--- config.mk ---
export PLATFORM = ihp-sg13g2
export DESIGN_NAME = act_skew_feeder
export DESIGN_NICKNAME = d
export VERILOG_FILES = /design/src/rtl/act_skew_pkg.sv /design/src/rtl/act_skew_line.sv /design/src/rtl/act_skew_feeder.sv
export SDC_FILE = /design/constraint.sdc
export NUM_CORES = 1
export LEC_CHECK = 0
export BUFFER_PORTS_ARGS = -buffer_cell sg13g2_buf_4
export CAP_MARGIN = 20
export CORE_ASPECT_RATIO = 1.25
export CORE_UTILIZATION = 56
export CTS_BUF_LIST = sg13g2_buf_16
export CTS_CLUSTER_SIZE = 4
export DETAILED_ROUTE_END_ITERATION = 8
export HOLD_SLACK_MARGIN = 0.12
export PLACE_DENSITY_LB_ADDON = 0.08
export SLEW_MARGIN = 20
export SYNTH_ARGS = -nofsm -noshare
export SYNTH_HDL_FRONTEND = slang
export SYNTH_SLANG_ARGS = --single-unit
--- constraint.sdc ---
create_clock -name clk -period 2.5 [get_ports clk]
set_clock_uncertainty 0.1 [all_clocks]
set_input_delay 0.25 -clock clk [delete_from_list [all_inputs] [get_ports clk]]
set_output_delay 0.25 -clock clk [all_outputs]
set_load 0.03 [all_outputs]
--- src/rtl/act_skew_pkg.sv ---
// Shared constants and FSM encoding for the activation skew feeder.
// Defaults match the pe_array_4x4 geometry.
package act_skew_pkg;

    localparam int unsigned ACT_DATA_WIDTH = 8;
    localparam int unsigned ACT_ROWS       = 4;

    typedef enum logic [1:0] {
        ST_IDLE   = 2'd0,
        ST_STREAM = 2'd1,
        ST_DRAIN  = 2'd2
    } state_e;

endpackage

--- src/rtl/act_skew_line.sv ---
// Fixed-depth shift register for one row of the diagonal skew.
// The line advances only when shift_en_i is set; rst clears every stage.
module act_skew_line
    import act_skew_pkg::*;
#(
    parameter int unsigned DEPTH      = 1,
    parameter int unsigned DATA_WIDTH = ACT_DATA_WIDTH
) (
    input  logic                  clk,
    input  logic                  rst,
    input  logic                  shift_en_i,
    input  logic [DATA_WIDTH-1:0] din_i,
    output logic [DATA_WIDTH-1:0] dout_o
);

    logic [DATA_WIDTH-1:0] line_q [DEPTH];

    always_ff @(posedge clk) begin
        if (rst) begin
            for (int unsigned i = 0; i < DEPTH; i++) begin
                line_q[i] <= '0;
            end
        end else if (shift_en_i) begin
            line_q[0] <= din_i;
            for (int unsigned i = 1; i < DEPTH; i++) begin
                line_q[i] <= line_q[i-1];
            end
        end
    end

    assign dout_o = line_q[DEPTH-1];

endmodule

--- src/rtl/act_skew_feeder.sv ---
// Skews unskewed activation vectors onto the PE array rows and drains with zeros.
// Define ACT_SKEW_PERF_EN to add the bubble_cycles stall counter output.
module act_skew_feeder
    import act_skew_pkg::*;
#(
    parameter int unsigned DATA_WIDTH = ACT_DATA_WIDTH,
    parameter int unsigned ROWS       = ACT_ROWS,
    parameter int unsigned LEN_WIDTH  = 16
) (
    input  logic                       clk,
    input  logic                       rst,
    input  logic                       start,
    input  logic [LEN_WIDTH-1:0]       vec_len,
    input  logic                       in_valid,
    output logic                       in_ready,
    input  logic [DATA_WIDTH*ROWS-1:0] in_data,
    output logic [DATA_WIDTH*ROWS-1:0] act_out_flat,
    output logic                       array_enable,
    output logic                       busy,
    output logic                       done
`ifdef ACT_SKEW_PERF_EN
    ,
    output logic [31:0]                bubble_cycles
`endif
);

    localparam int unsigned CNT_W = $clog2(ROWS + 1);

    state_e               state_q, state_d;
    logic [LEN_WIDTH-1:0] len_q, len_d;
    logic [LEN_WIDTH-1:0] beat_q, beat_d;
    logic [CNT_W-1:0]     drain_q, drain_d;
    logic                 done_q, done_d;
    logic                 enable_q;
    logic                 accept;
    logic                 shift_en;

    assign in_ready     = (state_q == ST_STREAM);
    assign accept       = in_ready && in_valid;
    assign shift_en     = (state_q != ST_IDLE);
    assign busy         = (state_q != ST_IDLE);
    assign array_enable = enable_q;
    assign done         = done_q;

    always_comb begin
        state_d = state_q;
        len_d   = len_q;
        beat_d  = beat_q;
        drain_d = drain_q;
        done_d  = 1'b0;
        case (state_q)
            ST_IDLE: begin
                if (start) begin
                    if (vec_len != '0) begin
                        state_d = ST_STREAM;
                        len_d   = vec_len;
                        beat_d  = '0;
                    end else begin
                        done_d = 1'b1;
                    end
                end
            end
            ST_STREAM: begin
                if (in_valid) begin
                    beat_d = beat_q + 1'b1;
                    // len_q is never 0 here, so len_q-1 cannot underflow.
                    if (beat_q == len_q - 1'b1) begin
                        state_d = ST_DRAIN;
                        drain_d = CNT_W'(ROWS - 1);
                    end
                end
            end
            ST_DRAIN: begin
                if (drain_q == '0) begin
                    state_d = ST_IDLE;
                    done_d  = 1'b1;
                end else begin
                    drain_d = drain_q - 1'b1;
                end
            end
            default: state_d = ST_IDLE;
        endcase
    end

    always_ff @(posedge clk) begin
        if (rst) begin
            state_q  <= ST_IDLE;
            len_q    <= '0;
            beat_q   <= '0;
            drain_q  <= '0;
            done_q   <= 1'b0;
            enable_q <= 1'b0;
        end else begin
            state_q  <= state_d;
            len_q    <= len_d;
            beat_q   <= beat_d;
            drain_q  <= drain_d;
            done_q   <= done_d;
            enable_q <= (state_d != ST_IDLE);
        end
    end

    // Row r is r+1 stages deep, producing the diagonal wavefront.
    for (genvar r = 0; r < ROWS; r++) begin : g_row
        logic [DATA_WIDTH-1:0] row_din;
        assign row_din = accept ? in_data[r*DATA_WIDTH +: DATA_WIDTH] : '0;

        act_skew_line #(
            .DEPTH      (r + 1),
            .DATA_WIDTH (DATA_WIDTH)
        ) u_line (
            .clk        (clk),
            .rst        (rst),
            .shift_en_i (shift_en),
            .din_i      (row_din),
            .dout_o     (act_out_flat[r*DATA_WIDTH +: DATA_WIDTH])
        );
    end

`ifdef ACT_SKEW_PERF_EN
    logic [31:0] bubble_q;

    always_ff @(posedge clk) begin
        if (rst) begin
            bubble_q <= '0;
        end else if (state_q == ST_IDLE && start) begin
            bubble_q <= '0;
        end else if (state_q == ST_STREAM && !in_valid && bubble_q != '1) begin
            bubble_q <= bubble_q + 1'b1;
        end
    end

    assign bubble_cycles = bubble_q;
`endif

endmodule

---- Word-level counts from Yosys, hierarchy flattened ----
Memories as Yosys holds them, arrays and structs flattened.
Cells that the tools add are included.
operators by class
  add/sub/neg operators ................... 3
  equal/unequal tests ..................... 8
  multiplexer cells ....................... 38
  bitwise gates (word level) .............. 9
  reductions and logical operators ........ 12
operator list
  operator                                                                number
  8-bit 2-to-1 mux                                                        14
  16-bit 2-to-1 mux                                                       3
  16-bit one-hot mux with 2 select lines                                  1
  16-bit by 1-bit adder with 16-bit output (second input constant)        1
  16-bit equality test                                                    1
  16-bit nonzero test                                                     1
  16-bit by 1-bit subtractor with 16-bit output (second input constant)   1
  2-bit 2-to-1 mux                                                        5
  1-bit 2-to-1 mux                                                        9
  3-bit 2-to-1 mux                                                        3
  1-bit OR                                                                9
  2-bit != test (second input constant)                                   4
  4-bit AND reduction                                                     2
  2-bit nonzero test                                                      4
  8-bit OR reduction                                                      1
  2-bit one-hot mux with 3 select lines                                   1
  3-bit one-hot mux with 2 select lines                                   1
  3-bit zero test                                                         1
  3-bit AND reduction                                                     1
  3-bit by 1-bit subtractor with 3-bit output (second input constant)     1
  2-bit by 1-bit equality test with 1-bit output (second input constant)  1
  2-bit equality test (second input constant)                             1
  2-bit zero test                                                         1
  2-bit by 1-bit != test with 1-bit output (second input constant)        1
  other kinds (2)                                                         2
storage, ports and cells
  register bits after elaboration ......... 39
  bits in writable memories ............... 80
  output and inout port bits .............. 36
  word-level logic and storage cells ...... 80
  memories ................................ 4
memories
  name                    depth  width  read ports  clocked after memory_dff  wr ports  RTL line             RTL
  g_row[3].u_line.line_q  4      8      4           0                         4         act_skew_line.sv:16  logic [DATA_WIDTH-1:0] line_q [DEPTH];
  g_row[2].u_line.line_q  3      8      3           0                         3         act_skew_line.sv:16
  g_row[1].u_line.line_q  2      8      2           0                         2         act_skew_line.sv:16
  g_row[0].u_line.line_q  1      8      1           0                         1         act_skew_line.sv:16

---- Logic depth before layout (Yosys ltp) ----
Gate-level depths: netlist of run 1.
  word-level depth ........................ 6
  mapped depth ............................ 9
  depth with buffers taken out ............ 8

---- Cells and area by module ----
A second synthesis of run 1 with hierarchy kept.
second synthesis, totals
  cells, all modules ...................... 676
  area, all modules ....................... 11592.1 um^2
by module, submodules not included
  module                           instances  cells each  area an instance (um^2)  seq. area each (um^2)
  act_skew_feeder                  1          313         4526.9                   1910.6
  act_skew_line (g_row[3].u_line)  1          140         2834.1                   1567.6
  act_skew_line (g_row[2].u_line)  1          112         2215.4                   1175.7
  act_skew_line (g_row[1].u_line)  1          77          1389.8                   783.8
  act_skew_line (g_row[0].u_line)  1          34          626.0                    391.9

---- Worst setup path before layout of run 1 ----
OpenSTA, ideal clock, no wires.
  kind .................................... reg2reg
  start point ............................. reg len_q[5]
  end point ............................... reg state_q[1]
  library setup time ...................... 139 ps
  arrival time ............................ 1279 ps
  required time ........................... 2261 ps
  path slack .............................. 982 ps
  cell stages (with the launch flop) ...... 9
  path through ............................ dfrbpq_1 > buf_8 > nor4_2 > and4_2 > xnor2_1 > nand3_1 > a21o_1 > or4_1 > a221oi_1
on the way
  word-level cells in the longest chain between the ends .. 5
RTL lines
  what                                           RTL line               RTL
  from (decl)                                    act_skew_feeder.sv:30  logic [LEN_WIDTH-1:0] len_q, len_d;
  from (signal assigned)                         act_skew_feeder.sv:95  len_q <= len_d;
  16-bit by 1-bit subtractor with 16-bit output  act_skew_feeder.sv:67  if (beat_q == len_q - 1'b1) begin
  16-bit equality test                           act_skew_feeder.sv:67
  2-bit 2-to-1 mux                               act_skew_feeder.sv:67
  2-bit 2-to-1 mux                               act_skew_feeder.sv:64  if (in_valid) begin
  2-bit one-hot mux with 3 select lines          act_skew_feeder.sv:51  case (state_q)
  to (signal assigned)                           act_skew_feeder.sv:94  state_q <= state_d;
  to (decl)                                      act_skew_feeder.sv:29  state_e state_q, state_d;
No other way between the ends.
A chain may end at the register's enable or synchronous reset.

---- Worst setup path after layout of run 1 ----
Same ends and word-level chain as after synthesis.

==> flow_summary.yaml, run 1 <==
global_routing:
  grtUsageTotal_pct: 10.7
  grt_max_degree: 17
  grt_pass1_vias: 5074
  antenna_found_initial: 0
  grt-ovfl-total: 0
  grt_pass1_wl_um: 34900
setup_path:
  critical_path_class: "flip-flop to flip-flop"
  cp_slowest_cell: "nand4_1"
  start_kind: "flip-flop"
  crit_chain: "nor4_2 -> nand4_1 -> nor4_2 -> a221oi_1 -> nand3b_1 -> or4_1 -> a221oi_1"
  cp.arrival_ps: 1950
  worstPathRequired_ps: 2530
  worstPathMaxFanout: 6
  cp_slowest_stage_delay_ps: 350
  cp-end-kind: "flip-flop"
cts:
  cts_tree: "built"
  cts_made_buffers: 49
  cts.sinks: 119
  cts_setup_buffers: 0
  htreeDepth: 5
  clk_latency_ps: 290
  ctsLongestPathBuffers: 3
  cts_resized: 0
  path_clk_slew_ps: 20
  root_buffer: "buf_16"
power:
  p_int_uw: 5650
  pwr-share-comb_pct: 5.4
  ir_drop_mv: 6.19
  swShare_pct: 16.8
  p_seq_share_pct: 39.3
  pwr-share-clk_pct: 55.3
  p_per_area_mw_per_mm2: 447
  power.switching_uw: 1140
  p_leak_uw: 0.319
logic_synthesis:
  synth_most_common_cell: "nand2_1"
  ys.flop_type: "dfrbpq_1"
  synth.distinct_cells: 38
  yosysTopAreaCell: "dfrbpq_1"
  ys.warnings.count: 1
  ys_ff_latch: 119
  synth_top_area_share_pct: 56.8
  synthTopCellsByCount: "144 x nand2_1, 119 x dfrbpq_1, 73 x a21oi_1"
  avgSynthCellArea_um2: 16.7
  syn_area_mm2: 0.0103
  postSynthCellCount: 614
  netlist_top_cells_area: "dfrbpq_1 57%, nand2_1 10%, a21oi_1 6.5%, a22oi_1 3.7%, buf_1 3.3%"
  ys_seq_area_share_pct: 56.8
routing:
  antenna_left: 0
  drt_iter0_markers: 301
  dr_total_vias: 5068
  wl_metal3_um: 7500
  dr.pass1.iters: 5
  routedWlPerCell_um: 24.6
  viasPerCell: 5.58
  remaining_drc_errors: 0
  wl_um: 22300
  wl_metal2_um: 13900
  dr_wl_metal4_um: 923
layout:
  final_layout_size_suffix_gt1_share_pct: 16.6
  fin_nets: 953
  n_antenna_cell: 0
  fin_area_mm2: 0.0152
  area_growth_pct: 48.2
  fillers: 541
floorplanning:
  die_h_um: 186
  ios: 88
  core_mm2: 0.0178
  start_util_pct: 57.8
  die-area_mm2: 0.0291
  taps: 0
  num_rows: 39
  die_w_um: 156
placement:
  placedInstanceArea_mm2: 0.0121
  place_congestion: 0.501
  buffer_ports.inserted: 87
  place_hpwl_um: 15000
sta:
  min_period_ps: 1920
  relSlewSlack_pct: 84.0
  grt_setup_unrepaired: "false"
  setup_viol: 0
  fin_crit_sh_pct: 76.6
  fmax_ghz: 0.522
  setup_tns_ps: 0
  slew_violations: 0
  drv_fanout: 1
  worst_slew_pin_slew_ps: 402
  hold_viol_final: 0
min_path:
  hold_path.class: "primary input to flip-flop"
status:
  violations: "fanout limit"
  status: "finished, violations left"
flow_run:
  max_cap_violations: 0
-- state kept, by name, indices dropped and copies added, names as in the netlist --
signal	cells
done	1
drain_q	3
g_row.u_line.line_q	80
len_q	16
beat_q	16
array_enable	1
state_q	2
-- path summary, 6_finish.rpt --
| check | startpoint | end | slack (ps) | cells after the start |
|---|---|---|---|---|
| max | len_q[5]$_SDFFE_PP0P_ | state_q[1]$_SDFF_PP0_ | 580 | 7 |
| min | start | done$_SDFF_PP0_ | 150 | 5 |
| max reg2reg | len_q[5]$_SDFFE_PP0P_ | state_q[1]$_SDFF_PP0_ | 580 | 7 |
| min reg2reg | g_row[1].u_line.line_q[0][11]$_SDFFCE_PN0P_ | g_row[1].u_line.line_q[0][11]$_SDFFCE_PN0P_ | 190 | 2 |
-- per-stage QoR --
step | hold slack, ps | std cells | power [uW] | util [%] | worst slack, ps
after floorplan | 166 | 732 | 2880 | - | 982
after global placement | 181 | 801 | 2980 | 68.4 | 686
after detailed placement | 187 | 801 | 2990 | 68.4 | 673
after CTS | 144 | 908 | 6790 | 85.7 | 565
after global routing | 133 | 908 | 6950 | 85.7 | 481
final | 154 | 908 | 6800 | 85.7 | 584
-- cells by family after synthesis --
kind of cell / Yosys count / synth area share (%)
flops: 119 / 56.8
other cells: 1 / 0.0707
simple gates: 243 / 19.8
compound gates: 122 / 11.7
buf+inv: 100 / 7.46
xor+xnor: 29 / 4.10
-- repair_timing --
item                                   in CTS  in global routing
hold buffers                               49                  0
setup endpoints to repair                   0                  0
endpoints found under the hold margin      51                  0
-- power groups by stage --
stage          clock [uW]  combinational (uW)  sequential, uW
2_1_floorplan           0                 198            2680
3_3_place_gp            0                 295            2690
3_5_place_dp            0                 303            2690
4_1_cts              3760                 356            2670
5_1_grt              3870                 399            2680
6_report             3760                 367            2670
-- worst max-delay path, delay by kind of cell (launching register included) --
| kind | cells | cell delay [ps] |
|---|---|---|
| simple gates | 5 | 1180 |
| flops | 1 | 250 |
| compound gates | 2 | 230 |
-- placed cells by master, fill, tap and decap left out, types with 7 or more instances in the layout --
cell,count
a22oi_1,35
xnor2_1,16
nor4_1,8
buf_16,49
buf_4,87
buf_1,38
a21oi_1,73
nand2_1,144
nand3_1,11
dlygate4sd3_1,49
dfrbpq_1,119
tiehi,119
nor2_1,29
nor3_1,7
xor2_1,13
inv_1,50
-- final cells by class --
| class | instances | area (um^2) | share of cell area [%] |
|---|---|---|---|
| clock buffers | 49 | 2220 | 14.6 |
| inverters | 42 | 230 | 1.51 |
| tie cells | 119 | 864 | 5.68 |
| repair buffers | 176 | 2360 | 15.5 |
| clock inverters | 9 | 49.0 | 0.322 |
| multi-input cells | 394 | 3660 | 24.1 |
| flip-flops and latches | 119 | 5830 | 38.3 |
-- metal layers --
layer,vias to the layer above,part of all wire (%),track usage [%]
Metal5,-,0.090,0
Metal2,2317,62,31.7
Metal3,168,34,12.9
Metal1,2581,-,-
Metal4,2,4.1,0.347
Power figures use the tool's default switching activity.
==> run 2: changes to the inputs <==
--- a/config.mk
+++ b/config.mk
@@ -5,10 +5,11 @@
 export SDC_FILE = /design/constraint.sdc
 export NUM_CORES = 1
 export LEC_CHECK = 0
+export ABC_AREA = 1
 export BUFFER_PORTS_ARGS = -buffer_cell sg13g2_buf_4
 export CAP_MARGIN = 20
 export CORE_ASPECT_RATIO = 1.25
-export CORE_UTILIZATION = 56
+export CORE_UTILIZATION = 51
 export CTS_BUF_LIST = sg13g2_buf_16
 export CTS_CLUSTER_SIZE = 4
 export DETAILED_ROUTE_END_ITERATION = 8
==> constraint.sdc (replaced) <==
create_clock -name clk -period 1.7 [get_ports clk]
set_clock_uncertainty 0.1 [all_clocks]
set_input_delay 0.17 -clock clk [delete_from_list [all_inputs] [get_ports clk]]
set_output_delay 0.17 -clock clk [all_outputs]
set_load 0.03 [all_outputs]
==> flow_summary.yaml, run 2 <==
layout:
  largest_reg_flops: 80
  area_growth_pct: 54.7
  regMostFlops: "g_row.u_line.line_q"
  final_cell_mix: "127 x inv_1, 120 x nand2_1, 119 x tiehi"
  n_antenna_cell: 0
  fin_area_mm2: 0.0157
  final_layout_size_suffix_gt1_share_pct: 20.3
  final_common_cell: "inv_1"
  fin_nets: 1044
  final_cells: 999
  reg.largest.list: "g_row.u_line.line_q: 80 flops, beat_q: 16 flops, len_q: 16 flops"
  final_util_pct: 80.4
setup_path:
  crit_cells: 14
  critPathLaunch: "len_q[1]$_SDFFE_PP0P_"
  path_common_cell: "nand2_2"
  cp_top_family: "simple AND/OR/NAND/NOR gates"
  reg2reg_depth: 14
  worst-path-buf-inv: 0
  reg2reg_slack_ps: -220
  worstPathMaxFanout: 4
  critical_path_class: "flip-flop to flip-flop"
  cp.arrival_ps: 1980
  worstPathRequired_ps: 1760
  r2r_start: "len_q[1]$_SDFFE_PP0P_"
  crit_chain: "nor2_2 -> nand4_1 -> nor3_1 -> nand4_1 -> nor3_2 -> nand2_2 -> nand2_2 -> xnor2_1 -> nor2b_2 -> nand3_1 -> nand2_2 -> nand2_2 -> nand2_2 -> nor2b_2"
  cp_slowest_stage_delay_ps: 190
  cp-end-kind: "flip-flop"
  start_kind: "flip-flop"
  cp_slowest_cell: "nand4_1"
  reg2reg_to: "drain_q[2]$_SDFFE_PP0P_"
  crit_path_end: "drain_q[2]$_SDFFE_PP0P_"
logic_synthesis:
  ys.flop_type: "dfrbpq_1"
  ys_ff_latch: 119
  synth.distinct_cells: 23
  yosysTopAreaCell: "dfrbpq_1"
  avgSynthCellArea_um2: 15.3
  synth_comb_area_leader: "simple AND/OR/NAND/NOR gates"
  synthSimpleGateAreaFrac_pct: 18.4
  ys_seq_area_share_pct: 57.5
  netlist_top_cells_area: "dfrbpq_1 58%, o21ai_1 9.2%, nand2_1 8.8%, inv_1 6.7%, buf_1 2.9%"
  synth_compound_area_share_pct: 11.6
  synth_xor_area_share_pct: 2.29
  ys.warnings.count: 1
  synth_mux_area_share_pct: 0
  synth_top_area_share_pct: 57.5
  postSynthCellCount: 662
  synth_most_common_cell: "inv_1"
  synthTopCellsByCount: "124 x inv_1, 123 x nand2_1, 119 x dfrbpq_1"
  syn_area_mm2: 0.0101
placement:
  buffer_ports.inserted: 87
  place_hpwl_um: 13900
  placedInstanceArea_mm2: 0.0124
  place_ws_ps: -113
  dpl.cell_count: 883
  place_congestion: 0.498
cts:
  ctsLongestPathBuffers: 3
  cts_made_buffers: 49
  root_buffer: "buf_16"
  htreeDepth: 5
  clk_latency_ps: 290
  cts.sinks: 119
  path_clk_slew_ps: 20
  cts_tree: "built"
sta:
  fin_crit_sh_pct: 113
  min_period_ps: 1920
  slew_violations: 0
  setup_viol: 7
  hold_viol_final: 0
  fmax_ghz: 0.520
  fin_ws_ps: -223
  hold_slack_ps: 120
  relSlewSlack_pct: 86.6
  worst_slew_pin_slew_ps: 337
  drv_fanout: 1
  grt_setup_unrepaired: "true"
status:
  violations: "fanout limit, setup timing"
  status: "finished, violations left"
global_routing:
  antenna_found_initial: 0
  grt_pass1_wl_um: 32500
  grt-ovfl-total: 0
  grt_pass1_vias: 5205
  grt_max_degree: 17
  grtUsageTotal_pct: 9.01
routing:
  viasPerCell: 4.96
  dr.pass1.iters: 4
  dr_total_vias: 4958
  drt_iter0_markers: 236
  remaining_drc_errors: 0
  wl_um: 19900
  routedWlPerCell_um: 19.9
  antenna_left: 0
power:
  ir_drop_mv: 12.5
  p_leak_uw: 0.393
  p_per_area_mw_per_mm2: 644
floorplanning:
  start_util_pct: 52.0
  die_h_um: 193
  core_mm2: 0.0195
  ios: 88
  taps: 0
  die-area_mm2: 0.0310
  die_w_um: 161
  num_rows: 41
min_path:
  holdCritStartpoint: "in_valid"
  hold_path.class: "primary input to flip-flop"
flow_run:
  max_cap_violations: 0
run 2: cell count changes in the layout (fill, tap and decap cells not counted), sizes merged, moves of 7 or more:
cell | before | now
xor2 | 13 | 1
nand2 | 144 | 137
nor4 | 12 | 4
inv | 51 | 137
nor3 | 8 | 22
a22oi | 35 | 0
o21ai | 6 | 103
buf | 176 | 200
a21oi | 73 | 27
run 2: worst min path at each step:
stage | cells past startpoint | slack [ps] | endpoint
2_1_floorplan | 2 | 170 | g_row[1].u_line.line_q[0][10]$_SDFFCE_PN0P_
3_3_place_gp | 2 | 170 | g_row[2].u_line.line_q[0][17]$_SDFFCE_PN0P_
3_5_place_dp | 2 | 180 | g_row[2].u_line.line_q[0][20]$_SDFFCE_PN0P_
4_1_cts | 5 | 130 | beat_q[0]$_SDFFE_PP0P_
5_1_grt | 5 | 130 | beat_q[0]$_SDFFE_PP0P_
6_report | 5 | 120 | beat_q[0]$_SDFFE_PP0P_
run 2: worst reg2reg max path: stages (launching register included):
cell	delay, ps
dfrbpq_2	180
nor2_2	90
nand4_1	160
nor3_1	140
nand4_1	190
nor3_2	170
nand2_2	120
nand2_2	60
xnor2_1	80
nor2b_2	110
nand3_1	100
nand2_2	60
nand2_2	90
nand2_2	50
nor2b_2	90
run 2: through the flow:
step / power [uW] / TNS [ps]
2_1_floorplan: 4310 / 0
5_1_grt: 10400 / -2800
4_1_cts: 10100 / -623
6_report: 10100 / -1160
3_5_place_dp: 4530 / -589
3_3_place_gp: 4520 / -191
run 2: timing repair:
item                                    in CTS  in global routing
endpoints found under the setup margin       6                 14
setup buffers                                1                  5
hold buffers                                52                  0
endpoints found under the hold margin       56                  0
pin swaps                                    0                  9
resized for setup                            1                 23
run 2: layout make-up:
cell class | count | area, um^2
sequential | 119 | 5840
fill | 739 | 3820
multi-input combinational | 372 | 3350
timing repair buffer | 203 | 2630
clock buffer | 49 | 2220
tie | 119 | 864
inverter | 128 | 719
clock inverter | 9 | 49.0
run 2: cell families (layout without fill, tap and decap cells):
logic type,after synthesis,count (layout)
simple gates,226,226
buf+inv,170,389
compound gates,130,130
flops,119,119
xor+xnor,16,16
other cells,1,119
run 2: layer usage:
metal / up-vias / routed length [um] / share of wire (%) / global-route usage (%)
Metal4: 0 / 622 / 3.1 / 0
Metal2: 2172 / 12300 / 62 / 26.3
Metal3: 87 / 6920 / 35 / 11.6
Metal5: - / 0 / 0 / 0
Metal1: 2699 / - / - / -
run 2: power by group:
part	switching [uW]	internal (uW)	total, uW
logic	345	288	633
registers	44.1	3930	3980
clock network	1310	4180	5490
